Note: the PDK is modified. The flow below ran on IHP SG13G2 with a modified .lib file, in which the cells' delays, pin capacitances and power were randomly rescaled. The results are therefore not those of the original IHP SG13G2. The other PDK files (.lef, .gds, wire RC) are unchanged.

`src/rtl/hazard_fwd_ctrl_pkg.sv`:
```
// Shared pipeline definitions: forwarding-select encoding, hazard FSM states
// and the per-slot tracking records used by the hazard/forwarding control.
package cpu_defs;

  typedef enum logic [2:0] {
    REG_DATA  = 3'd0,
    A_FWD_MEM = 3'd1,
    A_FWD_WB  = 3'd2,
    B_FWD_MEM = 3'd3,
    B_FWD_WB  = 3'd4
  } fwd_sel_e;

  typedef enum logic [1:0] {
    IDLE       = 2'd0,
    LD_STALL   = 2'd1,
    SPLIT_B    = 2'd2,
    SPLIT_WAIT = 2'd3
  } hz_state_e;

  typedef struct packed {
    logic [4:0] rd;
    logic       reg_write;
    logic       is_load;
  } trk_t;

  typedef struct packed {
    trk_t       dst;
    logic [4:0] rs1;
    logic       rs1_active;
    logic [4:0] rs2;
    logic       rs2_active;
  } ex_trk_t;

  // True when an active, non-x0 source reads the register a live producer writes.
  function automatic logic src_hit(logic [4:0] addr, logic active, trk_t p);
    return active && p.reg_write && (p.rd != '0) && (addr == p.rd);
  endfunction

  function automatic ex_trk_t make_ex(logic [4:0] rs1, logic a1, logic [4:0] rs2,
                                      logic a2, logic [4:0] rd, logic rw, logic ld);
    ex_trk_t e;
    e.dst.rd        = rd;
    e.dst.reg_write = rw;
    e.dst.is_load   = ld;
    e.rs1           = rs1;
    e.rs1_active    = a1;
    e.rs2           = rs2;
    e.rs2_active    = a2;
    return e;
  endfunction

endpackage

```
`src/rtl/hazard_fwd_ctrl_if.sv`:
```
// ID-stage bundle fields in, forwarding selects and stall/flush controls out.
interface hazard_fwd_ctrl_if;
  logic [4:0] dA_rs1_addr, dA_rs2_addr, dA_rd_addr;
  logic       dA_rs1_active, dA_rs2_active, dA_reg_write, dA_is_load;
  logic [4:0] dB_rs1_addr, dB_rs2_addr, dB_rd_addr;
  logic       dB_rs1_active, dB_rs2_active, dB_reg_write, dB_is_load;
  logic       br_flush;
  logic [2:0] A_fwd_src1, A_fwd_src2, B_fwd_src1, B_fwd_src2;
  logic       if_id_hold, A_bubble, B_bubble, A_flush, B_flush;

  modport master (
    output dA_rs1_addr, dA_rs2_addr, dA_rd_addr,
           dA_rs1_active, dA_rs2_active, dA_reg_write, dA_is_load,
           dB_rs1_addr, dB_rs2_addr, dB_rd_addr,
           dB_rs1_active, dB_rs2_active, dB_reg_write, dB_is_load,
           br_flush,
    input  A_fwd_src1, A_fwd_src2, B_fwd_src1, B_fwd_src2,
           if_id_hold, A_bubble, B_bubble, A_flush, B_flush
  );

  modport slave (
    input  dA_rs1_addr, dA_rs2_addr, dA_rd_addr,
           dA_rs1_active, dA_rs2_active, dA_reg_write, dA_is_load,
           dB_rs1_addr, dB_rs2_addr, dB_rd_addr,
           dB_rs1_active, dB_rs2_active, dB_reg_write, dB_is_load,
           br_flush,
    output A_fwd_src1, A_fwd_src2, B_fwd_src1, B_fwd_src2,
           if_id_hold, A_bubble, B_bubble, A_flush, B_flush
  );
endinterface

```
`src/rtl/hazard_fwd_ctrl_fwd_sel.sv`:
```
// Priority comparator picking the youngest live producer of one EX operand.
module fwd_sel
  import cpu_defs::*;
(
  input  logic [4:0] src_addr,
  input  logic       src_active,
  input  trk_t       mem_b,
  input  trk_t       mem_a,
  input  trk_t       wb_b,
  input  trk_t       wb_a,
  output fwd_sel_e   sel
);

  // Loads still in MEM have no data yet, so they are never a forwarding source.
  function automatic logic usable(trk_t p, logic in_mem);
    return src_hit(src_addr, src_active, p) && !(in_mem && p.is_load);
  endfunction

  always_comb begin
    sel = REG_DATA;
    if (usable(mem_b, 1'b1))      sel = B_FWD_MEM;
    else if (usable(mem_a, 1'b1)) sel = A_FWD_MEM;
    else if (usable(wb_b, 1'b0))  sel = B_FWD_WB;
    else if (usable(wb_a, 1'b0))  sel = A_FWD_WB;
  end

endmodule

```
`src/rtl/hazard_fwd_ctrl.sv`:
```
// Dual-issue hazard control: load-use stalls, intra-bundle splits, branch
// flush, and operand forwarding selects derived from EX/MEM/WB tracking.
module hazard_fwd_ctrl
  import cpu_defs::*;
(
  input  logic               clk,
  input  logic               rst,
  hazard_fwd_ctrl_if.slave   bus
);

  hz_state_e st, st_nxt;
  ex_trk_t   ex_a, ex_b;
  trk_t      mem_a, mem_b, wb_a, wb_b;
  trk_t      id_a;
  logic      dep_ld, dep_ab, hold, a_bub, b_bub;
  fwd_sel_e  a1_sel, a2_sel, b1_sel, b2_sel;

  function automatic logic ld_hit(trk_t p);
    return p.is_load &&
           (src_hit(bus.dA_rs1_addr, bus.dA_rs1_active, p) ||
            src_hit(bus.dA_rs2_addr, bus.dA_rs2_active, p) ||
            src_hit(bus.dB_rs1_addr, bus.dB_rs1_active, p) ||
            src_hit(bus.dB_rs2_addr, bus.dB_rs2_active, p));
  endfunction

  always_comb begin
    id_a.rd        = bus.dA_rd_addr;
    id_a.reg_write = bus.dA_reg_write;
    id_a.is_load   = bus.dA_is_load;
    dep_ld = ld_hit(ex_a.dst) || ld_hit(ex_b.dst);
    dep_ab = src_hit(bus.dB_rs1_addr, bus.dB_rs1_active, id_a) ||
             src_hit(bus.dB_rs2_addr, bus.dB_rs2_active, id_a);
  end

  // LD_STALL decides like IDLE: its EX slots are bubbles, so the held bundle
  // is re-evaluated only for an intra-bundle dependence.
  always_comb begin
    st_nxt = st;
    hold   = 1'b0;
    a_bub  = 1'b0;
    b_bub  = 1'b0;
    if (bus.br_flush) begin
      a_bub  = 1'b1;
      b_bub  = 1'b1;
      st_nxt = IDLE;
    end else begin
      case (st)
        IDLE, LD_STALL: begin
          if (dep_ld) begin
            hold   = 1'b1;
            a_bub  = 1'b1;
            b_bub  = 1'b1;
            st_nxt = LD_STALL;
          end else if (dep_ab) begin
            hold   = 1'b1;
            b_bub  = 1'b1;
            st_nxt = bus.dA_is_load ? SPLIT_WAIT : SPLIT_B;
          end else begin
            st_nxt = IDLE;
          end
        end
        SPLIT_WAIT: begin
          hold   = 1'b1;
          a_bub  = 1'b1;
          b_bub  = 1'b1;
          st_nxt = SPLIT_B;
        end
        SPLIT_B: begin
          a_bub  = 1'b1;
          st_nxt = IDLE;
        end
      endcase
    end
  end

  // The shift is unconditional; a flush only clears the killed EX entries'
  // qualifiers so they cannot later appear as MEM/WB producers.
  always_ff @(posedge clk) begin
    if (rst) begin
      st    <= IDLE;
      ex_a  <= '0;
      ex_b  <= '0;
      mem_a <= '0;
      mem_b <= '0;
      wb_a  <= '0;
      wb_b  <= '0;
    end else begin
      st    <= st_nxt;
      ex_a  <= make_ex(bus.dA_rs1_addr, bus.dA_rs1_active, bus.dA_rs2_addr,
                       bus.dA_rs2_active, bus.dA_rd_addr,
                       bus.dA_reg_write & ~a_bub, bus.dA_is_load);
      ex_b  <= make_ex(bus.dB_rs1_addr, bus.dB_rs1_active, bus.dB_rs2_addr,
                       bus.dB_rs2_active, bus.dB_rd_addr,
                       bus.dB_reg_write & ~b_bub, bus.dB_is_load);
      mem_a.rd        <= ex_a.dst.rd;
      mem_a.reg_write <= ex_a.dst.reg_write & ~bus.br_flush;
      mem_a.is_load   <= ex_a.dst.is_load & ~bus.br_flush;
      mem_b.rd        <= ex_b.dst.rd;
      mem_b.reg_write <= ex_b.dst.reg_write & ~bus.br_flush;
      mem_b.is_load   <= ex_b.dst.is_load & ~bus.br_flush;
      wb_a  <= mem_a;
      wb_b  <= mem_b;
    end
  end

  fwd_sel u_a1 (.src_addr(ex_a.rs1), .src_active(ex_a.rs1_active), .mem_b(mem_b),
                .mem_a(mem_a), .wb_b(wb_b), .wb_a(wb_a), .sel(a1_sel));
  fwd_sel u_a2 (.src_addr(ex_a.rs2), .src_active(ex_a.rs2_active), .mem_b(mem_b),
                .mem_a(mem_a), .wb_b(wb_b), .wb_a(wb_a), .sel(a2_sel));
  fwd_sel u_b1 (.src_addr(ex_b.rs1), .src_active(ex_b.rs1_active), .mem_b(mem_b),
                .mem_a(mem_a), .wb_b(wb_b), .wb_a(wb_a), .sel(b1_sel));
  fwd_sel u_b2 (.src_addr(ex_b.rs2), .src_active(ex_b.rs2_active), .mem_b(mem_b),
                .mem_a(mem_a), .wb_b(wb_b), .wb_a(wb_a), .sel(b2_sel));

  assign bus.A_fwd_src1 = a1_sel;
  assign bus.A_fwd_src2 = a2_sel;
  assign bus.B_fwd_src1 = b1_sel;
  assign bus.B_fwd_src2 = b2_sel;
  assign bus.if_id_hold = hold & ~rst;
  assign bus.A_bubble   = a_bub & ~rst;
  assign bus.B_bubble   = b_bub & ~rst;
  assign bus.A_flush    = bus.br_flush;
  assign bus.B_flush    = bus.br_flush;

endmodule

```
`src/flat_wrapper.sv`:
```
// flat-port wrapper written by rule: the top's interface ports become plain ports
module hazard_fwd_ctrl_flat import cpu_defs::*;
  (clk, rst, bus_dA_rs1_addr, bus_dA_rs2_addr, bus_dA_rd_addr, bus_dA_rs1_active, bus_dA_rs2_active, bus_dA_reg_write, bus_dA_is_load, bus_dB_rs1_addr, bus_dB_rs2_addr, bus_dB_rd_addr, bus_dB_rs1_active, bus_dB_rs2_active, bus_dB_reg_write, bus_dB_is_load, bus_br_flush, bus_A_fwd_src1, bus_A_fwd_src2, bus_B_fwd_src1, bus_B_fwd_src2, bus_if_id_hold, bus_A_bubble, bus_B_bubble, bus_A_flush, bus_B_flush);
  hazard_fwd_ctrl_if bus_i ();
  input  logic clk;
  input  logic rst;
  input wire logic [$bits(bus_i.dA_rs1_addr)-1:0] bus_dA_rs1_addr;
  input wire logic [$bits(bus_i.dA_rs2_addr)-1:0] bus_dA_rs2_addr;
  input wire logic [$bits(bus_i.dA_rd_addr)-1:0] bus_dA_rd_addr;
  input wire logic [$bits(bus_i.dA_rs1_active)-1:0] bus_dA_rs1_active;
  input wire logic [$bits(bus_i.dA_rs2_active)-1:0] bus_dA_rs2_active;
  input wire logic [$bits(bus_i.dA_reg_write)-1:0] bus_dA_reg_write;
  input wire logic [$bits(bus_i.dA_is_load)-1:0] bus_dA_is_load;
  input wire logic [$bits(bus_i.dB_rs1_addr)-1:0] bus_dB_rs1_addr;
  input wire logic [$bits(bus_i.dB_rs2_addr)-1:0] bus_dB_rs2_addr;
  input wire logic [$bits(bus_i.dB_rd_addr)-1:0] bus_dB_rd_addr;
  input wire logic [$bits(bus_i.dB_rs1_active)-1:0] bus_dB_rs1_active;
  input wire logic [$bits(bus_i.dB_rs2_active)-1:0] bus_dB_rs2_active;
  input wire logic [$bits(bus_i.dB_reg_write)-1:0] bus_dB_reg_write;
  input wire logic [$bits(bus_i.dB_is_load)-1:0] bus_dB_is_load;
  input wire logic [$bits(bus_i.br_flush)-1:0] bus_br_flush;
  output wire logic [$bits(bus_i.A_fwd_src1)-1:0] bus_A_fwd_src1;
  output wire logic [$bits(bus_i.A_fwd_src2)-1:0] bus_A_fwd_src2;
  output wire logic [$bits(bus_i.B_fwd_src1)-1:0] bus_B_fwd_src1;
  output wire logic [$bits(bus_i.B_fwd_src2)-1:0] bus_B_fwd_src2;
  output wire logic [$bits(bus_i.if_id_hold)-1:0] bus_if_id_hold;
  output wire logic [$bits(bus_i.A_bubble)-1:0] bus_A_bubble;
  output wire logic [$bits(bus_i.B_bubble)-1:0] bus_B_bubble;
  output wire logic [$bits(bus_i.A_flush)-1:0] bus_A_flush;
  output wire logic [$bits(bus_i.B_flush)-1:0] bus_B_flush;
  assign bus_i.dA_rs1_addr = bus_dA_rs1_addr;
  assign bus_i.dA_rs2_addr = bus_dA_rs2_addr;
  assign bus_i.dA_rd_addr = bus_dA_rd_addr;
  assign bus_i.dA_rs1_active = bus_dA_rs1_active;
  assign bus_i.dA_rs2_active = bus_dA_rs2_active;
  assign bus_i.dA_reg_write = bus_dA_reg_write;
  assign bus_i.dA_is_load = bus_dA_is_load;
  assign bus_i.dB_rs1_addr = bus_dB_rs1_addr;
  assign bus_i.dB_rs2_addr = bus_dB_rs2_addr;
  assign bus_i.dB_rd_addr = bus_dB_rd_addr;
  assign bus_i.dB_rs1_active = bus_dB_rs1_active;
  assign bus_i.dB_rs2_active = bus_dB_rs2_active;
  assign bus_i.dB_reg_write = bus_dB_reg_write;
  assign bus_i.dB_is_load = bus_dB_is_load;
  assign bus_i.br_flush = bus_br_flush;
  assign bus_A_fwd_src1 = bus_i.A_fwd_src1;
  assign bus_A_fwd_src2 = bus_i.A_fwd_src2;
  assign bus_B_fwd_src1 = bus_i.B_fwd_src1;
  assign bus_B_fwd_src2 = bus_i.B_fwd_src2;
  assign bus_if_id_hold = bus_i.if_id_hold;
  assign bus_A_bubble = bus_i.A_bubble;
  assign bus_B_bubble = bus_i.B_bubble;
  assign bus_A_flush = bus_i.A_flush;
  assign bus_B_flush = bus_i.B_flush;
  hazard_fwd_ctrl u_core (.clk(clk), .rst(rst), .bus(bus_i));
endmodule
```
`config.mk`:
```
export PLATFORM = ihp-sg13g2
export DESIGN_NAME = hazard_fwd_ctrl_flat
export DESIGN_NICKNAME = d
export VERILOG_FILES = /design/src/rtl/hazard_fwd_ctrl_pkg.sv /design/src/rtl/hazard_fwd_ctrl_if.sv /design/src/rtl/hazard_fwd_ctrl_fwd_sel.sv /design/src/rtl/hazard_fwd_ctrl.sv /design/src/flat_wrapper.sv
export SDC_FILE = /design/constraint.sdc
export NUM_CORES = 1
export LEC_CHECK = 0
export BUFFER_PORTS_ARGS = -buffer_cell sg13g2_buf_2
export CAP_MARGIN = 30
export CORE_MARGIN = 22
export CORE_UTILIZATION = 40
export DETAILED_ROUTE_END_ITERATION = 16
export HOLD_SLACK_MARGIN = 0.15
export LIB_FILES = /design/modified/sg13g2_stdcell_typ_1p20V_25C.lib
export PLACE_DENSITY_LB_ADDON = 0.2
export SKIP_LAST_GASP = 1
export SLEW_MARGIN = 20
export SYNTH_ARGS = -nofsm -noshare
export SYNTH_HDL_FRONTEND = slang
export SYNTH_HIERARCHICAL = 1
export SYNTH_SLANG_ARGS = --single-unit
```
`constraint.sdc`:
```
create_clock -name clk -period 1.7 [get_ports clk]
set_input_delay 0.255 -clock clk [delete_from_list [all_inputs] [get_ports clk]]
set_output_delay 0.255 -clock clk [all_outputs]
set_load 0.02 [all_outputs]
```
`ihp-sg13g2_excerpts/config.mk`:
```
# From ihp-sg13g2/config.mk (excerpt)
# A value set with ?= is a default, which the design's own settings replace.
export DONT_USE_CELLS += \
sg13g2_lgcp_1 \
sg13g2_sighold \
sg13g2_slgcp_1 \
sg13g2_dfrbp_2
export MIN_ROUTING_LAYER    ?= Metal2
export MAX_ROUTING_LAYER    ?= Metal5
```
`ihp-sg13g2_excerpts/tech.lef`:
```
# From ihp-sg13g2/lef/sg13g2_tech.lef (excerpt)
LAYER Metal1
  TYPE ROUTING ;
  DIRECTION HORIZONTAL ;
  PITCH 0.42 ;
  WIDTH 0.16 ;
END Metal1
LAYER Metal2
  TYPE ROUTING ;
  DIRECTION VERTICAL ;
  PITCH 0.48 ;
  WIDTH 0.20 ;
END Metal2
LAYER Metal3
  TYPE ROUTING ;
  DIRECTION HORIZONTAL ;
  PITCH 0.42 ;
  WIDTH 0.20 ;
END Metal3
LAYER Metal4
  TYPE ROUTING ;
  DIRECTION VERTICAL ;
  PITCH 0.48 ;
  WIDTH 0.20 ;
END Metal4
LAYER Metal5
  TYPE ROUTING ;
  DIRECTION HORIZONTAL ;
  PITCH 0.42 ;
  WIDTH 0.20 ;
END Metal5
# From ihp-sg13g2/lef/sg13g2_stdcell.lef (excerpt)
SITE CoreSite
  CLASS CORE ;
  SIZE 0.48 BY 3.78 ;
END CoreSite
```
`ihp-sg13g2_excerpts/setRC.tcl`:
```
# From ihp-sg13g2/setRC.tcl (excerpt)
# Resistance in kohm and capacitance in pF, per um of wire. Final timing uses extracted values instead.
set_layer_rc -layer Metal2 -resistance 2.53519E-03 -capacitance 1.69121E-04
set_layer_rc -layer Metal3 -resistance 1.54329E-03 -capacitance 1.82832E-04
set_layer_rc -layer Metal4 -resistance 6.31424E-04 -capacitance 1.66454E-04
set_layer_rc -layer Metal5 -resistance 6.84051E-04 -capacitance 8.57431E-05
set_wire_rc -signal -resistance 2.07259E-03 -capacitance 1.73072E-04
set_wire_rc -clock -resistance 2.48603E-03 -capacitance 1.44812E-04
```
`ihp-sg13g2_excerpts/modified/cells.lib`:
```
/* Modified .lib (not the original IHP SG13G2 values) */
/* Excerpt of the modified library that the flow read. It holds, for a selection of cell families,
   the type with the most total area after synthesis of the first run. It also covers part of the
   worst setup path after layout of the first run. Delay tables are given for some arcs of that
   path, cut to the rows and columns near its slews and loads. Where several tables fit an arc's
   edges, the slowest sets its delay; tables that set no delay on this path are left out. Further
   tables are examples, with their first few index points only. Everything else is left out. */
/* /design/modified/sg13g2_stdcell_typ_1p20V_25C.lib (modified) */
library (sg13g2_stdcell_typ_1p20V_25C) {
  delay_model : table_lookup;
  capacitive_load_unit (1,pf);
  leakage_power_unit : "1pW";
  time_unit : "1ns";
  voltage_unit : "1V";
  input_threshold_pct_fall : 50;
  input_threshold_pct_rise : 50;
  nom_voltage : 1.2;
  output_threshold_pct_fall : 50;
  output_threshold_pct_rise : 50;
  slew_lower_threshold_pct_fall : 20;
  slew_lower_threshold_pct_rise : 20;
  slew_upper_threshold_pct_fall : 80;
  slew_upper_threshold_pct_rise : 80;
  power_lut_template (POWER_7x7ds1) {
    variable_1 : input_transition_time;
    variable_2 : total_output_net_capacitance;
  }
  lu_table_template (TIMING_DELAY_7x7ds1) {
    variable_1 : input_net_transition;
    variable_2 : total_output_net_capacitance;
  }
  power_lut_template (passive_POWER_7x1ds1) {
    variable_1 : input_transition_time;
  }
  cell (sg13g2_a21oi_1) {
    area : 9.072;
    cell_leakage_power : 184.308;
    pin (Y) {
      direction : "output";
      function : "!((A1*A2)+B1)";
      timing () {
        related_pin : "A1";
        timing_sense : negative_unate;
        timing_type : combinational;
        cell_rise (TIMING_DELAY_7x7ds1) {
          index_1 ("0.174, 0.3294, 0.6408");
          index_2 ("0.001, 0.0234");
          values ( \
            "0.11536, 0.317141", \
            "0.138641, 0.38115", \
            "0.164065, 0.482476" \
          );
        }
      }
    }
    pin (A1) {
      direction : "input";
      capacitance : 0.0030742;
    }
    pin (A2) {
      direction : "input";
      capacitance : 0.00311048;
    }
    pin (B1) {
      direction : "input";
      capacitance : 0.00293586;
    }
  }
  cell (sg13g2_and2_1) {
    area : 9.072;
    cell_leakage_power : 331.64;
    pin (X) {
      direction : "output";
      function : "(A*B)";
      timing () {
        related_pin : "A";
        timing_sense : positive_unate;
        timing_type : combinational;
        cell_rise (TIMING_DELAY_7x7ds1) {
          index_1 ("0.0186, 0.0966");
          index_2 ("0.001, 0.0234, 0.039");
          values ( \
            "0.109391, 0.222885, 0.294995", \
            "0.162504, 0.277604, 0.349589" \
          );
        }
      }
    }
    pin (A) {
      direction : "input";
      capacitance : 0.00239001;
    }
    pin (B) {
      direction : "input";
      capacitance : 0.00238395;
    }
  }
  cell (sg13g2_buf_2) {
    area : 9.072;
    pin (X) {
      direction : "output";
      function : "A";
      timing () {
        related_pin : "A";
        timing_sense : positive_unate;
        timing_type : combinational;
        cell_rise (TIMING_DELAY_7x7ds1) {
          index_1 ("0.0966, 0.174, 0.3294");
          index_2 ("0.001, 0.0468, 0.078");
          values ( \
            "0.144003, 0.253673, 0.320998", \
            "0.181309, 0.293261, 0.360688", \
            "0.2353, 0.353764, 0.420094" \
          );
        }
      }
    }
    pin (A) {
      direction : "input";
      capacitance : 0.00214779;
    }
  }
  cell (sg13g2_buf_8) {
    area : 23.5872;
    cell_leakage_power : 900.497;
    pin (X) {
      direction : "output";
      function : "A";
    }
    pin (A) {
      direction : "input";
      capacitance : 0.00702394;
    }
  }
  cell (sg13g2_dfrbpq_1) {
    area : 48.9888;
    cell_leakage_power : 724.933;
    pin (Q) {
      direction : "output";
      function : "IQ";
    }
    pin (CLK) {
      direction : "input";
      capacitance : 0.00240962;
      internal_power () {
        rise_power (passive_POWER_7x1ds1) {
          index_1 ("0.0186, 0.0966, 0.174");
          values ( \
            "0.0118201, 0.0114067, 0.011435" \
          );
        }
      }
    }
    pin (D) {
      direction : "input";
      capacitance : 0.00123507;
    }
    pin (RESET_B) {
      direction : "input";
      capacitance : 0.00442539;
    }
    ff (IQ,IQN) {
      clear : "RESET_B'";
      clocked_on : "CLK";
      next_state : "D";
    }
  }
  cell (sg13g2_dfrbpq_2) {
    area : 50.8032;
    pin (Q) {
      direction : "output";
      function : "IQ";
      timing () {
        related_pin : "CLK";
        timing_sense : non_unate;
        timing_type : rising_edge;
        cell_fall (TIMING_DELAY_7x7ds1) {
          index_1 ("0.0186, 0.0966");
          index_2 ("0.001, 0.0468");
          values ( \
            "0.178472, 0.245211", \
            "0.218679, 0.285341" \
          );
        }
      }
    }
    pin (CLK) {
      direction : "input";
      capacitance : 0.00241778;
    }
    pin (D) {
      direction : "input";
      capacitance : 0.00123825;
    }
    pin (RESET_B) {
      direction : "input";
      capacitance : 0.00446373;
    }
    ff (IQ,IQN) {
      clear : "RESET_B'";
      clocked_on : "CLK";
      next_state : "D";
    }
  }
  cell (sg13g2_inv_1) {
    area : 5.4432;
    cell_leakage_power : 114.666;
    pin (Y) {
      direction : "output";
      function : "!(A)";
      timing () {
        related_pin : "A";
        timing_sense : negative_unate;
        timing_type : combinational;
        cell_rise (TIMING_DELAY_7x7ds1) {
          index_1 ("0.0186, 0.0966, 0.174");
          index_2 ("0.001, 0.0234");
          values ( \
            "0.0226212, 0.0933866", \
            "0.0438167, 0.140117", \
            "0.0544052, 0.177133" \
          );
        }
      }
    }
    pin (A) {
      direction : "input";
      capacitance : 0.00235131;
    }
  }
  cell (sg13g2_nand4_1) {
    area : 10.8864;
    cell_leakage_power : 129.116;
    pin (Y) {
      direction : "output";
      function : "!(A*B*C*D)";
      timing () {
        related_pin : "C";
        timing_sense : negative_unate;
        timing_type : combinational;
        cell_fall (TIMING_DELAY_7x7ds1) {
          index_1 ("0.0966, 0.174, 0.3294");
          index_2 ("0.001, 0.0234");
          values ( \
            "0.11113, 0.304328", \
            "0.130129, 0.33196", \
            "0.158191, 0.38159" \
          );
        }
      }
    }
    pin (A) {
      direction : "input";
      capacitance : 0.00241167;
    }
    pin (B) {
      direction : "input";
      capacitance : 0.00252869;
    }
    pin (C) {
      direction : "input";
      capacitance : 0.00254442;
    }
    pin (D) {
      direction : "input";
      capacitance : 0.00251945;
    }
  }
  cell (sg13g2_nor2b_1) {
    area : 9.072;
    cell_leakage_power : 283.962;
    pin (Y) {
      direction : "output";
      function : "!(A+!B_N)";
      internal_power () {
        related_pin : "B_N";
        rise_power (POWER_7x7ds1) {
          index_1 ("0.0186, 0.0966");
          index_2 ("0.001, 0.0234, 0.039");
          values ( \
            "0.00471511, 0.00489586, 0.00488295", \
            "0.00460744, 0.0048388, 0.00494004" \
          );
        }
      }
    }
    pin (A) {
      direction : "input";
      capacitance : 0.003362;
    }
    pin (B_N) {
      direction : "input";
      capacitance : 0.00260582;
    }
  }
  cell (sg13g2_nor4_2) {
    area : 21.7728;
    pin (Y) {
      direction : "output";
      function : "!(A+B+C+D)";
      timing () {
        related_pin : "A";
        timing_sense : negative_unate;
        timing_type : combinational;
        cell_rise (TIMING_DELAY_7x7ds1) {
          index_1 ("0.0186, 0.0966");
          index_2 ("0.001, 0.0468");
          values ( \
            "0.156798, 0.544421", \
            "0.192691, 0.581089" \
          );
        }
      }
    }
    pin (A) {
      direction : "input";
      capacitance : 0.00662271;
    }
    pin (B) {
      direction : "input";
      capacitance : 0.00657473;
    }
    pin (C) {
      direction : "input";
      capacitance : 0.00652287;
    }
    pin (D) {
      direction : "input";
      capacitance : 0.00636407;
    }
  }
  cell (sg13g2_o21ai_1) {
    area : 9.072;
    cell_leakage_power : 238.083;
    pin (Y) {
      direction : "output";
      function : "!((A1+A2)*B1)";
      timing () {
        related_pin : "A1";
        timing_sense : negative_unate;
        timing_type : combinational;
        cell_rise (TIMING_DELAY_7x7ds1) {
          index_1 ("0.0186, 0.0966, 0.174");
          index_2 ("0.001, 0.0234");
          values ( \
            "0.0895676, 0.29966", \
            "0.127767, 0.343083", \
            "0.152605, 0.380245" \
          );
        }
      }
    }
    pin (A1) {
      direction : "input";
      capacitance : 0.00296696;
    }
    pin (A2) {
      direction : "input";
      capacitance : 0.00293973;
    }
    pin (B1) {
      direction : "input";
      capacitance : 0.00282447;
    }
  }
  cell (sg13g2_or2_1) {
    area : 9.072;
    cell_leakage_power : 143.619;
    pin (X) {
      direction : "output";
      function : "(A+B)";
      timing () {
        related_pin : "A";
        timing_sense : positive_unate;
        timing_type : combinational;
        cell_rise (TIMING_DELAY_7x7ds1) {
          index_1 ("0.0186, 0.0966");
          index_2 ("0.001, 0.0234, 0.039");
          values ( \
            "0.0512937, 0.11133, 0.150854", \
            "0.0851127, 0.145625, 0.185198" \
          );
        }
      }
    }
    pin (A) {
      direction : "input";
      capacitance : 0.00234531;
    }
    pin (B) {
      direction : "input";
      capacitance : 0.00218226;
    }
  }
  cell (sg13g2_tiehi) {
    area : 7.2576;
    cell_leakage_power : 80.7119;
    pin (L_HI) {
      direction : "output";
      function : "1";
    }
  }
  cell (sg13g2_xor2_1) {
    area : 14.5152;
    cell_leakage_power : 282.77;
    pin (X) {
      direction : "output";
      function : "(A^B)";
      timing () {
        related_pin : "B";
        timing_sense : positive_unate;
        timing_type : combinational;
        when : "!A";
        cell_fall (TIMING_DELAY_7x7ds1) {
          index_1 ("0.0186, 0.0966");
          index_2 ("0.001, 0.0234");
          values ( \
            "0.0769163, 0.134782", \
            "0.106569, 0.165807" \
          );
        }
      }
      internal_power () {
        related_pin : "B";
        rise_power (POWER_7x7ds1) {
          index_1 ("0.0186, 0.0966");
          index_2 ("0.001, 0.0234, 0.039");
          values ( \
            "0.00912851, 0.00859063, 0.00831255", \
            "0.00823329, 0.00816197, 0.00798231" \
          );
        }
      }
    }
    pin (A) {
      direction : "input";
      capacitance : 0.00545801;
    }
    pin (B) {
      direction : "input";
      capacitance : 0.00487883;
    }
  }
}
```
# results with the modified .lib
# The excerpt's cells in the synthesized netlist of the first run
[synth_cells_by_type]
columns = ["cell", "n", "total_area_um2"]
rows = [
  ["dfrbpq_1", 68, 3331.2],
  ["xor2_1", 96, 1393.5],
  ["nor2b_1", 61, 553.4],
  ["buf_8", 14, 330.2],
  ["nand4_1", 26, 283.0],
  ["o21ai_1", 17, 154.2],
  ["inv_1", 17, 92.5],
  ["or2_1", 9, 81.6],
  ["and2_1", 7, 63.5],
  ["a21oi_1", 5, 45.4],
  ["nor4_2", 2, 43.5],
  ["tiehi", 1, 7.3],
  ["types not in the excerpt (14)", 139, 1411.6],
  ["total", 462, 7791.0],
]

# Slew, load and delay along the final worst setup path of the first run
# Loads are pin plus wire capacitance. Wire resistance can move a delay away from a plain table lookup.
[layout_path_start]
path_kind = "flip-flop to output port"
launch_clk_at_ns = 0.5012
[layout_arcs]
columns = ["cell", "pins", "edge_in_out", "input_wire_delay_ns", "in_slew_ns", "load_pF", "arc_delay_ns"]
rows = [
  ["dfrbpq_2", "CLK to Q", "rise to fall", 0.0000, 0.0532, 0.0427, 0.2566],
  ["xor2_1", "B to X", "fall to fall", 0.0002, 0.0835, 0.0108, 0.1274],
  ["nor4_2", "A to Y", "fall to rise", 0.0002, 0.0862, 0.0069, 0.2382],
  ["nand4_1", "C to Y", "rise to fall", 0.0001, 0.1759, 0.0112, 0.2225],
  ["nand4_1", "D to Y", "fall to rise", 0.0002, 0.1759, 0.0047, 0.1096],
  ["a22oi_1", "A2 to Y", "rise to fall", 0.0000, 0.0770, 0.0204, 0.2098],
  ["a21oi_1", "A1 to Y", "fall to rise", 0.0004, 0.1866, 0.0069, 0.1708],
  ["buf_2", "A to X", "rise to rise", 0.0001, 0.1182, 0.0279, 0.2189],
]
[layout_path_end]
arrival_ns = 2.0570
t_required_ns = 1.4450
setup_slack_ns = -0.6120

# results with the modified .lib
==> results of run 1 <==
==> through the flow <==
| step | cells | setup TNS [ps] | util [%] |
|---|---|---|---|
| global route | 726 | -7410 | 56.8 |
| global placement | 619 | -635 | 46.2 |
| detailed placement | 619 | -998 | 46.2 |
| finish | 726 | -4950 | 56.8 |
| floorplan | 523 | 0 | - |
| CTS | 726 | -4850 | 55.4 |
==> cells in the final DEF (no fill, tap or decap), types with 9 or more instances in the layout <==
| cell type | n |
|---|---|
| buf_1 | 80 |
| buf_2 | 58 |
| buf_8 | 42 |
| dfrbpq_1 | 40 |
| dfrbpq_2 | 26 |
| dlygate4sd3_1 | 35 |
| inv_1 | 31 |
| nand2_1 | 13 |
| nand2b_1 | 11 |
| nand4_1 | 26 |
| nor2b_1 | 59 |
| nor3_1 | 16 |
| nor4_1 | 22 |
| nor4_2 | 10 |
| o21ai_1 | 17 |
| or2_1 | 9 |
| tiehi | 66 |
| xnor2_1 | 18 |
| xor2_1 | 96 |
==> layout make-up <==
class	instances	area [um2]	area share, %
Clock buffer	17	392	3.67
Clock inverter	14	76.2	0.714
Inverter	17	92.5	0.867
Multi-Input combinational cell	347	4070	38.1
Sequential cell	66	3280	30.7
Tie cell	66	479	4.49
Timing Repair Buffer	199	2290	21.5
==> sequential cells by signal, indices dropped and copies added (netlist names) <==
name	cells
u_core/ex_a	19
u_core/mem_b	7
u_core/ex_b	19
u_core/wb_a	6
u_core/wb_b	6
u_core/st	2
u_core/mem_a	7
==> what timing repair did <==
action                                  in CTS  in global routing
hold buffers                                35                  0
endpoints found under the hold margin       34                  0
endpoints found under the setup margin      19                 20
gates resized for setup                     66                 32
pin swaps                                   29                 19
setup buffers                               41                  6
==> worst max path at each step <==
stage          slack, ps             end  cells after the start
5_1_grt             -730    bus_A_bubble                      7
3_5_place_dp        -220    bus_A_bubble                      8
2_1_floorplan        160    bus_A_bubble                      7
6_report            -610    bus_A_bubble                      7
3_3_place_gp        -130  bus_if_id_hold                      8
4_1_cts             -570    bus_A_bubble                      7
==> worst max-delay path, cell delays in order, from the launching register on <==
cell and delay [ps]:
dfrbpq_2 260, xor2_1 130, nor4_2 240, nand4_1 220, nand4_1 110, a22oi_1 210
a21oi_1 170, buf_2 220
==> metal layers <==
layer | vias up | track usage, %
Metal4 | 0 | 0.325
Metal1 | 2049 | -
Metal5 | - | 0
Metal3 | 166 | 10.7
Metal2 | 1740 | 18.6
==> power groups by stage <==
stage                     Combinational [W]  Clock [W]  Sequential [W]
final                              0.000498    0.00123         0.00239
after global routing               0.000534    0.00132         0.00240
after CTS                          0.000468    0.00125         0.00239
after detailed placement           0.000372          0         0.00242
after global placement             0.000361          0         0.00242
after floorplan                    0.000311          0         0.00237
==> impl_metrics.yaml, run 1 <==
synth:
  yosys_warnings: 8
  synth_area_um2: 7670
  syn_avg_cell_area_um2: 16.8
  syn_inst: 458
clock_network:
  root_buffer: "buf_4"
  clock-sinks: 66
  htreeDepth: 4
  cts_buffers: 17
  cts_tree: "done"
  clk_pin_slew_ps: 50
  clkLatencyLatePin_ps: 500
  clk_path_buf_depth: 2
global_routing:
  grt_pass1_vias: 4004
  grt_max_degree: 17
  antenna_found_initial: 0
  grt_pass1_wl_mm: 26.9
  grtUsageTotal_pct: 7.16
  grt_overflow: 0
job:
  drv_cap: 0
routing:
  wirelength_mm: 17.3
  top_layer: "Metal4"
  post_drt_wl_per_cell_um: 23.9
  drt-pass1-iter-count: 5
  drc: 0
  antenna_left: 0
  metal2Wirelength_mm: 9.21
  viasPerCell: 5.45
  wl_metal3_mm: 7.20
  drtIter0Drc: 326
  vias: 3955
  wl_metal4_um: 915
power:
  power.switching_w: 0.000666
  p_comb_share_pct: 12.1
  intPower_w: 0.00345
  ir_drop_uv: 2950
  leakage_nw: 832
  total_power_w: 0.00412
  power.share.clock_pct: 29.8
  swShare_pct: 16.2
  pwr_density_cell_nw_per_um2: 386
  pwr-share-seq_pct: 58.1
timing:
  holdWs_ps: 161
  hold_viol: 0
  layout_setup_ws_ps: -612
  slew_headroom_pct: 89.3
  rsz0062_at_grt: "yes"
  timing.final.crit_period_ps: 2310
  period_share_pct: 136
  drv_fanout: 1
  setup_viol: 16
  drv_slew: 0
  fmax_mhz: 433
  worstMarginPinSlew_ps: 269
  skew_ps: 6.03
placement:
  port-buffer-count: 57
  pre_cts_ws_ps: -217
  placed_area_um2: 8700
  place_congestion: 0.558
  dp_hpwl_mm: 13.0
floorplan:
  dieArea_um2: 33300
  num_rows: 36
  start_util_pct: 40.8
  fp.dieW_um: 183
  taps: 0
  die_h_um: 183
  design.core.area_um2: 18800
  io_pins: 58
finish:
  drive_gt1_share_pct: 21.3
  syn_to_final_growth_pct: 39.1
  layout.nets: 755
  postLayoutCellArea_um2: 10700
  num_antenna_cells: 0
  num-fill-cells: 1014
worst_setup_path:
  critPathArrivalTime_ps: 2060
  end_kind: "output pin"
  reg2reg_to: "u_core/ex_a[13]"
  cp.required_ps: 1440
  r2r_cells: 7
  start_kind: "flip-flop"
  crit_start: "u_core/ex_a[18]"
  worstSetupPathType: "reg2out"
  reg2reg_slack_ps: -30
  cp_max_fo: 5
  r2r-start: "u_core/ex_b[17]"
hold_path:
  min_path_type: "in2reg"
  hold_path.startpoint: "bus_dB_rs2_addr[4]"
  whs_path_depth: 3
  whs_endpoint: "u_core/ex_b[5]"
run_status:
  status: "complete, but fails checks"
  violations: "fanout limit, setup timing"
Power figures use the tool's default switching activity.
==> run 2: changes to the inputs <==
--- a/config.mk
+++ b/config.mk
@@ -17,5 +17,4 @@
 export SLEW_MARGIN = 20
 export SYNTH_ARGS = -nofsm -noshare
 export SYNTH_HDL_FRONTEND = slang
-export SYNTH_HIERARCHICAL = 1
 export SYNTH_SLANG_ARGS = --single-unit
# results with the modified .lib
==> impl_metrics.yaml, run 2 <==
run_status:
  status: "complete, but fails checks"
  violations: "fanout limit, setup timing"
floorplan:
  num_rows: 36
  io_pins: 58
  fp.dieW_um: 183
  taps: 0
  design.core.area_um2: 18900
  start_util_pct: 40.9
  dieArea_um2: 33500
  die_h_um: 183
finish:
  most-common-layout-cells: "xor2_1, buf_1, tiehi"
  drive_gt1_share_pct: 24.2
  syn_to_final_growth_pct: 34.9
  num_antenna_cells: 0
  layout_commonest_cell: "xor2_1"
  reg_top3: "u_core.ex_a: 19 flops, u_core.ex_b: 19 flops"
  layout.nets: 674
  num-fill-cells: 1038
worst_setup_path:
  start_kind: "flip-flop"
  cp.required_ps: 1440
  reg2reg_to: "u_core.st[0]"
  r2r-start: "u_core.ex_b[15]"
  critPathArrivalTime_ps: 1850
  worstSetupPathType: "reg2out"
  crit_chain: "xor2_1 -> nor4_2 -> nand4_1 -> nand4_1 -> a22oi_1 -> a21oi_1 -> buf_2"
  critical_path_buf_inv_count: 1
  cp_slowest_cell: "dfrbpq_2"
  critical_path.max_stage_delay_ps: 260
  cp_max_fo: 6
  reg2reg_slack_ps: -10
  path_delay_family: "simple AND/OR/NAND/NOR gates"
  r2r_cells: 9
  cp_common_cell: "nand4_1"
  end_kind: "output pin"
timing:
  slew_headroom_pct: 88.1
  drv_slew: 0
  hold_viol: 0
  skew_ps: 7.12
  timing.final.crit_period_ps: 2110
  rsz0062_at_grt: "yes"
  drv_fanout: 1
  layout_setup_ws_ps: -407
  fmax_mhz: 475
  worstMarginPinSlew_ps: 298
  period_share_pct: 124
  fin_tns_setup_ps: -4720
  setup_viol: 16
routing:
  wirelength_mm: 15.7
  wl_metal4_um: 536
  drc: 0
  vias: 3377
  wl_metal3_mm: 6.77
  top_layer: "Metal4"
  post_drt_wl_per_cell_um: 24.3
  viasPerCell: 5.24
  drt-pass1-iter-count: 4
  antenna_left: 0
  metal2Wirelength_mm: 8.35
  drtIter0Drc: 119
clock_network:
  clk_pin_slew_ps: 50
  cts_buffers: 17
  clk_path_buf_depth: 2
  htreeDepth: 4
  clock-sinks: 66
  clkLatencyLatePin_ps: 440
  cts_tree: "done"
  root_buffer: "buf_8"
global_routing:
  grt_pass1_vias: 3522
  antenna_found_initial: 0
  grt_pass1_wl_mm: 23.9
  grt_overflow: 0
  grt_max_degree: 17
  grtUsageTotal_pct: 6.53
synth:
  synthTopCellsByArea: "dfrbpq_1, xor2_1, xnor2_1"
  synth_top_area_share_pct: 41.9
  syn_avg_cell_area_um2: 16.9
  syn_inst: 456
  ys_ff_latch: 66
  synthTopCellsByCount: "xor2_1, dfrbpq_1, nor2b_1, xnor2_1, buf_1"
  yosys_warnings: 1
  synth-main-ff-cell: "dfrbpq_1"
  synth_cell_type_count: 28
  synth_area_um2: 7720
  synthMostInstantiatedCell: "xor2_1"
  yosys.area.top_type: "dfrbpq_1"
  ys_seq_area_share_pct: 41.9
power:
  pwr_density_cell_nw_per_um2: 476
  leakage_nw: 857
  ir_drop_uv: 6870
  total_power_w: 0.00495
placement:
  port-buffer-count: 57
  dp_hpwl_mm: 12.3
  pre_cts_ws_ps: -120
  place_congestion: 0.553
hold_path:
  hold_path.startpoint: "bus_dA_rs1_addr[3]"
  whs_endpoint: "u_core.ex_a[10]"
  whs_path_depth: 3
  min_path_type: "in2reg"
job:
  drv_cap: 0
-- run 2: tightest hold or removal path: cells and delay by family --
kind,cells,cell delay [ps]
buf+inv,2,240
simple gates,1,100
-- run 2: kinds of logic after synthesis --
kind of cell / count (synthesis) / share of synthesized area, %
buffers and inverters: 76 / 10.6
xor gates and xnor gates: 130 / 24.5
DFF: 66 / 41.9
other: 1 / 0.0941
and+or+nand+nor: 170 / 21.2
AOI/OAI and AO/OA: 13 / 1.72
-- run 2: cell type report --
| cell class | instances | area, um2 | area share [%] |
|---|---|---|---|
| clock inverter | 14 | 76.2 | 0.732 |
| multi-input combinational | 313 | 3910 | 37.6 |
| sequential | 66 | 3280 | 31.5 |
| timing repair buffer | 164 | 1880 | 18.0 |
| inverter | 5 | 34.5 | 0.331 |
| clock buffer | 17 | 749 | 7.20 |
| tie | 66 | 479 | 4.60 |
-- run 2: what timing repair did --
item	4_1_cts	5_1_grt
resized for setup	82	19
hold buffers	19	0
setup endpoints to repair	18	16
pin swaps	40	30
setup buffers	9	12
hold endpoints to repair	20	0
-- run 2: layer usage --
metal	vias to the layer above	track usage, %
Metal4	0	0.190
Metal5	-	0
Metal3	78	10.2
Metal1	1810	-
Metal2	1489	16.5
-- run 2: power breakdown --
| group | internal (W) | switching [W] | total (W) |
|---|---|---|---|
| combinational | 0.000267 | 0.000174 | 0.000441 |
| clock | 0.00161 | 0.000514 | 0.00213 |
| sequential | 0.00232 | 0.0000663 | 0.00238 |
-- run 2: how the worst max path moves through the flow --
stage / from / endpoint / slack, ps / depth (start not counted)
global placement: bus_dB_rs1_addr[2] / bus_A_bubble / -80 / 8
CTS: u_core.ex_b[14] / bus_B_bubble / -430 / 7
global route: u_core.ex_b[14] / bus_B_bubble / -550 / 7
floorplan: bus_dB_rs2_addr[3] / bus_A_bubble / 80 / 8
detailed placement: bus_dA_rs1_addr[0] / bus_B_bubble / -120 / 8
finish: u_core.ex_b[15] / bus_B_bubble / -410 / 7
-- run 2: metrics by stage --
stage          instances  area (um2)  hold WS (ps)  utilization, %
2_1_floorplan        521        8190           300               -
3_3_place_gp         574        8420           354            44.6
3_5_place_dp         574        8420           345            44.6
4_1_cts              633       10200           170            54.0
5_1_grt              645       10400           175            55.1
6_report             645       10400           186            55.1
==> run 3: changes to the inputs <==
--- a/config.mk
+++ b/config.mk
@@ -7,14 +7,13 @@
 export LEC_CHECK = 0
 export BUFFER_PORTS_ARGS = -buffer_cell sg13g2_buf_2
 export CAP_MARGIN = 30
-export CORE_MARGIN = 22
+export CORE_MARGIN = 20
 export CORE_UTILIZATION = 40
 export DETAILED_ROUTE_END_ITERATION = 16
 export HOLD_SLACK_MARGIN = 0.15
 export LIB_FILES = /design/modified/sg13g2_stdcell_typ_1p20V_25C.lib
 export PLACE_DENSITY_LB_ADDON = 0.2
 export SKIP_LAST_GASP = 1
-export SLEW_MARGIN = 20
 export SYNTH_ARGS = -nofsm -noshare
 export SYNTH_HDL_FRONTEND = slang
 export SYNTH_SLANG_ARGS = --single-unit
# results with the modified .lib
==> impl_metrics.yaml, run 3 (same netlist as run 2, synthesis figures left out) <==
run_status:
  status: "complete, but fails checks"
  violations: "fanout limit, setup timing"
worst_setup_path:
  critical_path_buf_inv_count: 1
  path_delay_family: "simple AND/OR/NAND/NOR gates"
  reg2reg_to: "u_core.ex_b[13]"
  cp_num_cells: 7
  cp.required_ps: 1440
  critPathArrivalTime_ps: 1910
  r2r_cells: 7
  crit_start: "u_core.ex_b[15]"
  critical_path.max_stage_delay_ps: 270
  worstSetupPathType: "reg2out"
  cp_slowest_cell: "dfrbpq_2"
  crit_chain: "xor2_1 -> nor4_1 -> nand4_1 -> nand4_1 -> a22oi_1 -> a21oi_1 -> buf_2"
  r2r-start: "u_core.ex_b[15]"
  reg2reg_slack_ps: 60
  cp_common_cell: "nand4_1"
  cp_max_fo: 6
  start_kind: "flip-flop"
  end_kind: "output pin"
  critPathCapture: "bus_B_bubble"
routing:
  wirelength_mm: 15.2
  drtIter0Drc: 225
  post_drt_wl_per_cell_um: 23.8
  viasPerCell: 5.31
  drt-pass1-iter-count: 4
  antenna_left: 0
  vias: 3394
  drc: 0
timing:
  skew_ps: 3.69
  timing.final.crit_period_ps: 2170
  hold_viol: 0
  worstMarginPinSlew_ps: 267
  drv_slew: 0
  period_share_pct: 127
  holdWs_ps: 189
  layout_setup_ws_ps: -465
  rsz0062_at_grt: "yes"
  fmax_mhz: 462
  slew_headroom_pct: 89.3
  drv_fanout: 1
  setup_viol: 15
power:
  ir_drop_uv: 13100
  power.switching_w: 0.000721
  pwr-share-seq_pct: 48.6
  p_comb_share_pct: 8.7
  leakage_nw: 866
  power.share.clock_pct: 42.7
  intPower_w: 0.00419
  pwr_density_cell_nw_per_um2: 476
  swShare_pct: 14.7
  total_power_w: 0.00491
floorplan:
  num_rows: 36
  io_pins: 58
  start_util_pct: 40.9
  die_h_um: 179
  dieArea_um2: 32000
  design.core.area_um2: 18900
  fp.dieW_um: 179
  taps: 0
placement:
  place_congestion: 0.544
  pre_cts_ws_ps: -185
  port-buffer-count: 57
  placed_area_um2: 8410
  dp_hpwl_mm: 12.1
global_routing:
  grt_pass1_vias: 3511
  grt_pass1_wl_mm: 23.6
  antenna_found_initial: 0
  grtUsageTotal_pct: 6.71
  grt_max_degree: 17
  grt_overflow: 0
hold_path:
  whs_path_depth: 3
  min_path_type: "in2reg"
clock_network:
  cts_tree: "done"
  clk_pin_slew_ps: 40
  htreeDepth: 4
  clk_path_buf_depth: 2
  clkLatencyLatePin_ps: 440
  root_buffer: "buf_8"
  clock-sinks: 66
  cts_buffers: 17
finish:
  postLayoutCellArea_um2: 10300
  fin_util_pct: 54.6
  reg_top3: "u_core.ex_a: 19 flops, u_core.ex_b: 19 flops"
  syn_to_final_growth_pct: 33.7
  layout_commonest_cell: "xor2_1"
  drive_gt1_share_pct: 24.4
  layout.nets: 668
  most-common-layout-cells: "xor2_1, tiehi, buf_1"
  num_antenna_cells: 0
job:
  drv_cap: 0
-- run 3: cell count changes in the layout (fill, tap and decap cells not counted), sizes merged --
| cell | before | now |
|---|---|---|
| buf | 162 | 156 |
-- run 3: cell type report --
type	instances	area [um2]
Clock buffer	17	749
Sequential cell	66	3280
Tie cell	66	479
Fill cell	1034	8560
Timing Repair Buffer	158	1810
Clock inverter	14	76.2
Inverter	5	34.5
Multi-Input combinational cell	313	3880
-- run 3: timing repair --
item	in CTS	in global routing
resized for setup	70	32
hold buffers	19	0
gates cloned	0	0
endpoints found under the hold margin	20	0
endpoints found under the setup margin	18	19
pin swaps	31	31
setup buffers	38	10
-- run 3: worst min-delay path by stage --
stage / startpoint / to / slack, ps
detailed placement: u_core.ex_b[12] / u_core.mem_b[0] / 340
floorplan: u_core.mem_a[1] / u_core.wb_a[1] / 300
CTS: bus_dA_rs1_addr[1] / u_core.ex_a[8] / 160
global placement: u_core.ex_b[12] / u_core.mem_b[0] / 330
finish: bus_dA_rs1_addr[1] / u_core.ex_a[8] / 190
global route: bus_dA_rs1_addr[1] / u_core.ex_a[8] / 180
-- run 3: per-layer routing --
metal   up-vias  GRT usage [%]  routed length (um)
Metal1     1795              -                   -
Metal2     1503           17.1                8000
Metal3       92           10.5                6630
Metal4        4         0.0143                 574
Metal5        -              0                  14
-- run 3: metrics by stage --
step,TNS [ps],cells
3_5_place_dp,-1220,573
5_1_grt,-6910,639
4_1_cts,-5910,632
3_3_place_gp,-234,573
6_report,-4920,639
2_1_floorplan,0,521
-- run 3: worst min-delay path, stage by stage --
cell and delay [ps]:
buf_2 110, buf_1 110, nor2b_1 100
-- run 3: power by group through the flow --
stage	clock network [W]	registers [W]	logic (W)
finish	0.00210	0.00239	0.000429
global route	0.00221	0.00239	0.000465
CTS	0.00214	0.00238	0.000410
detailed placement	0	0.00240	0.000356
global placement	0	0.00240	0.000348
floorplan	0	0.00234	0.000336
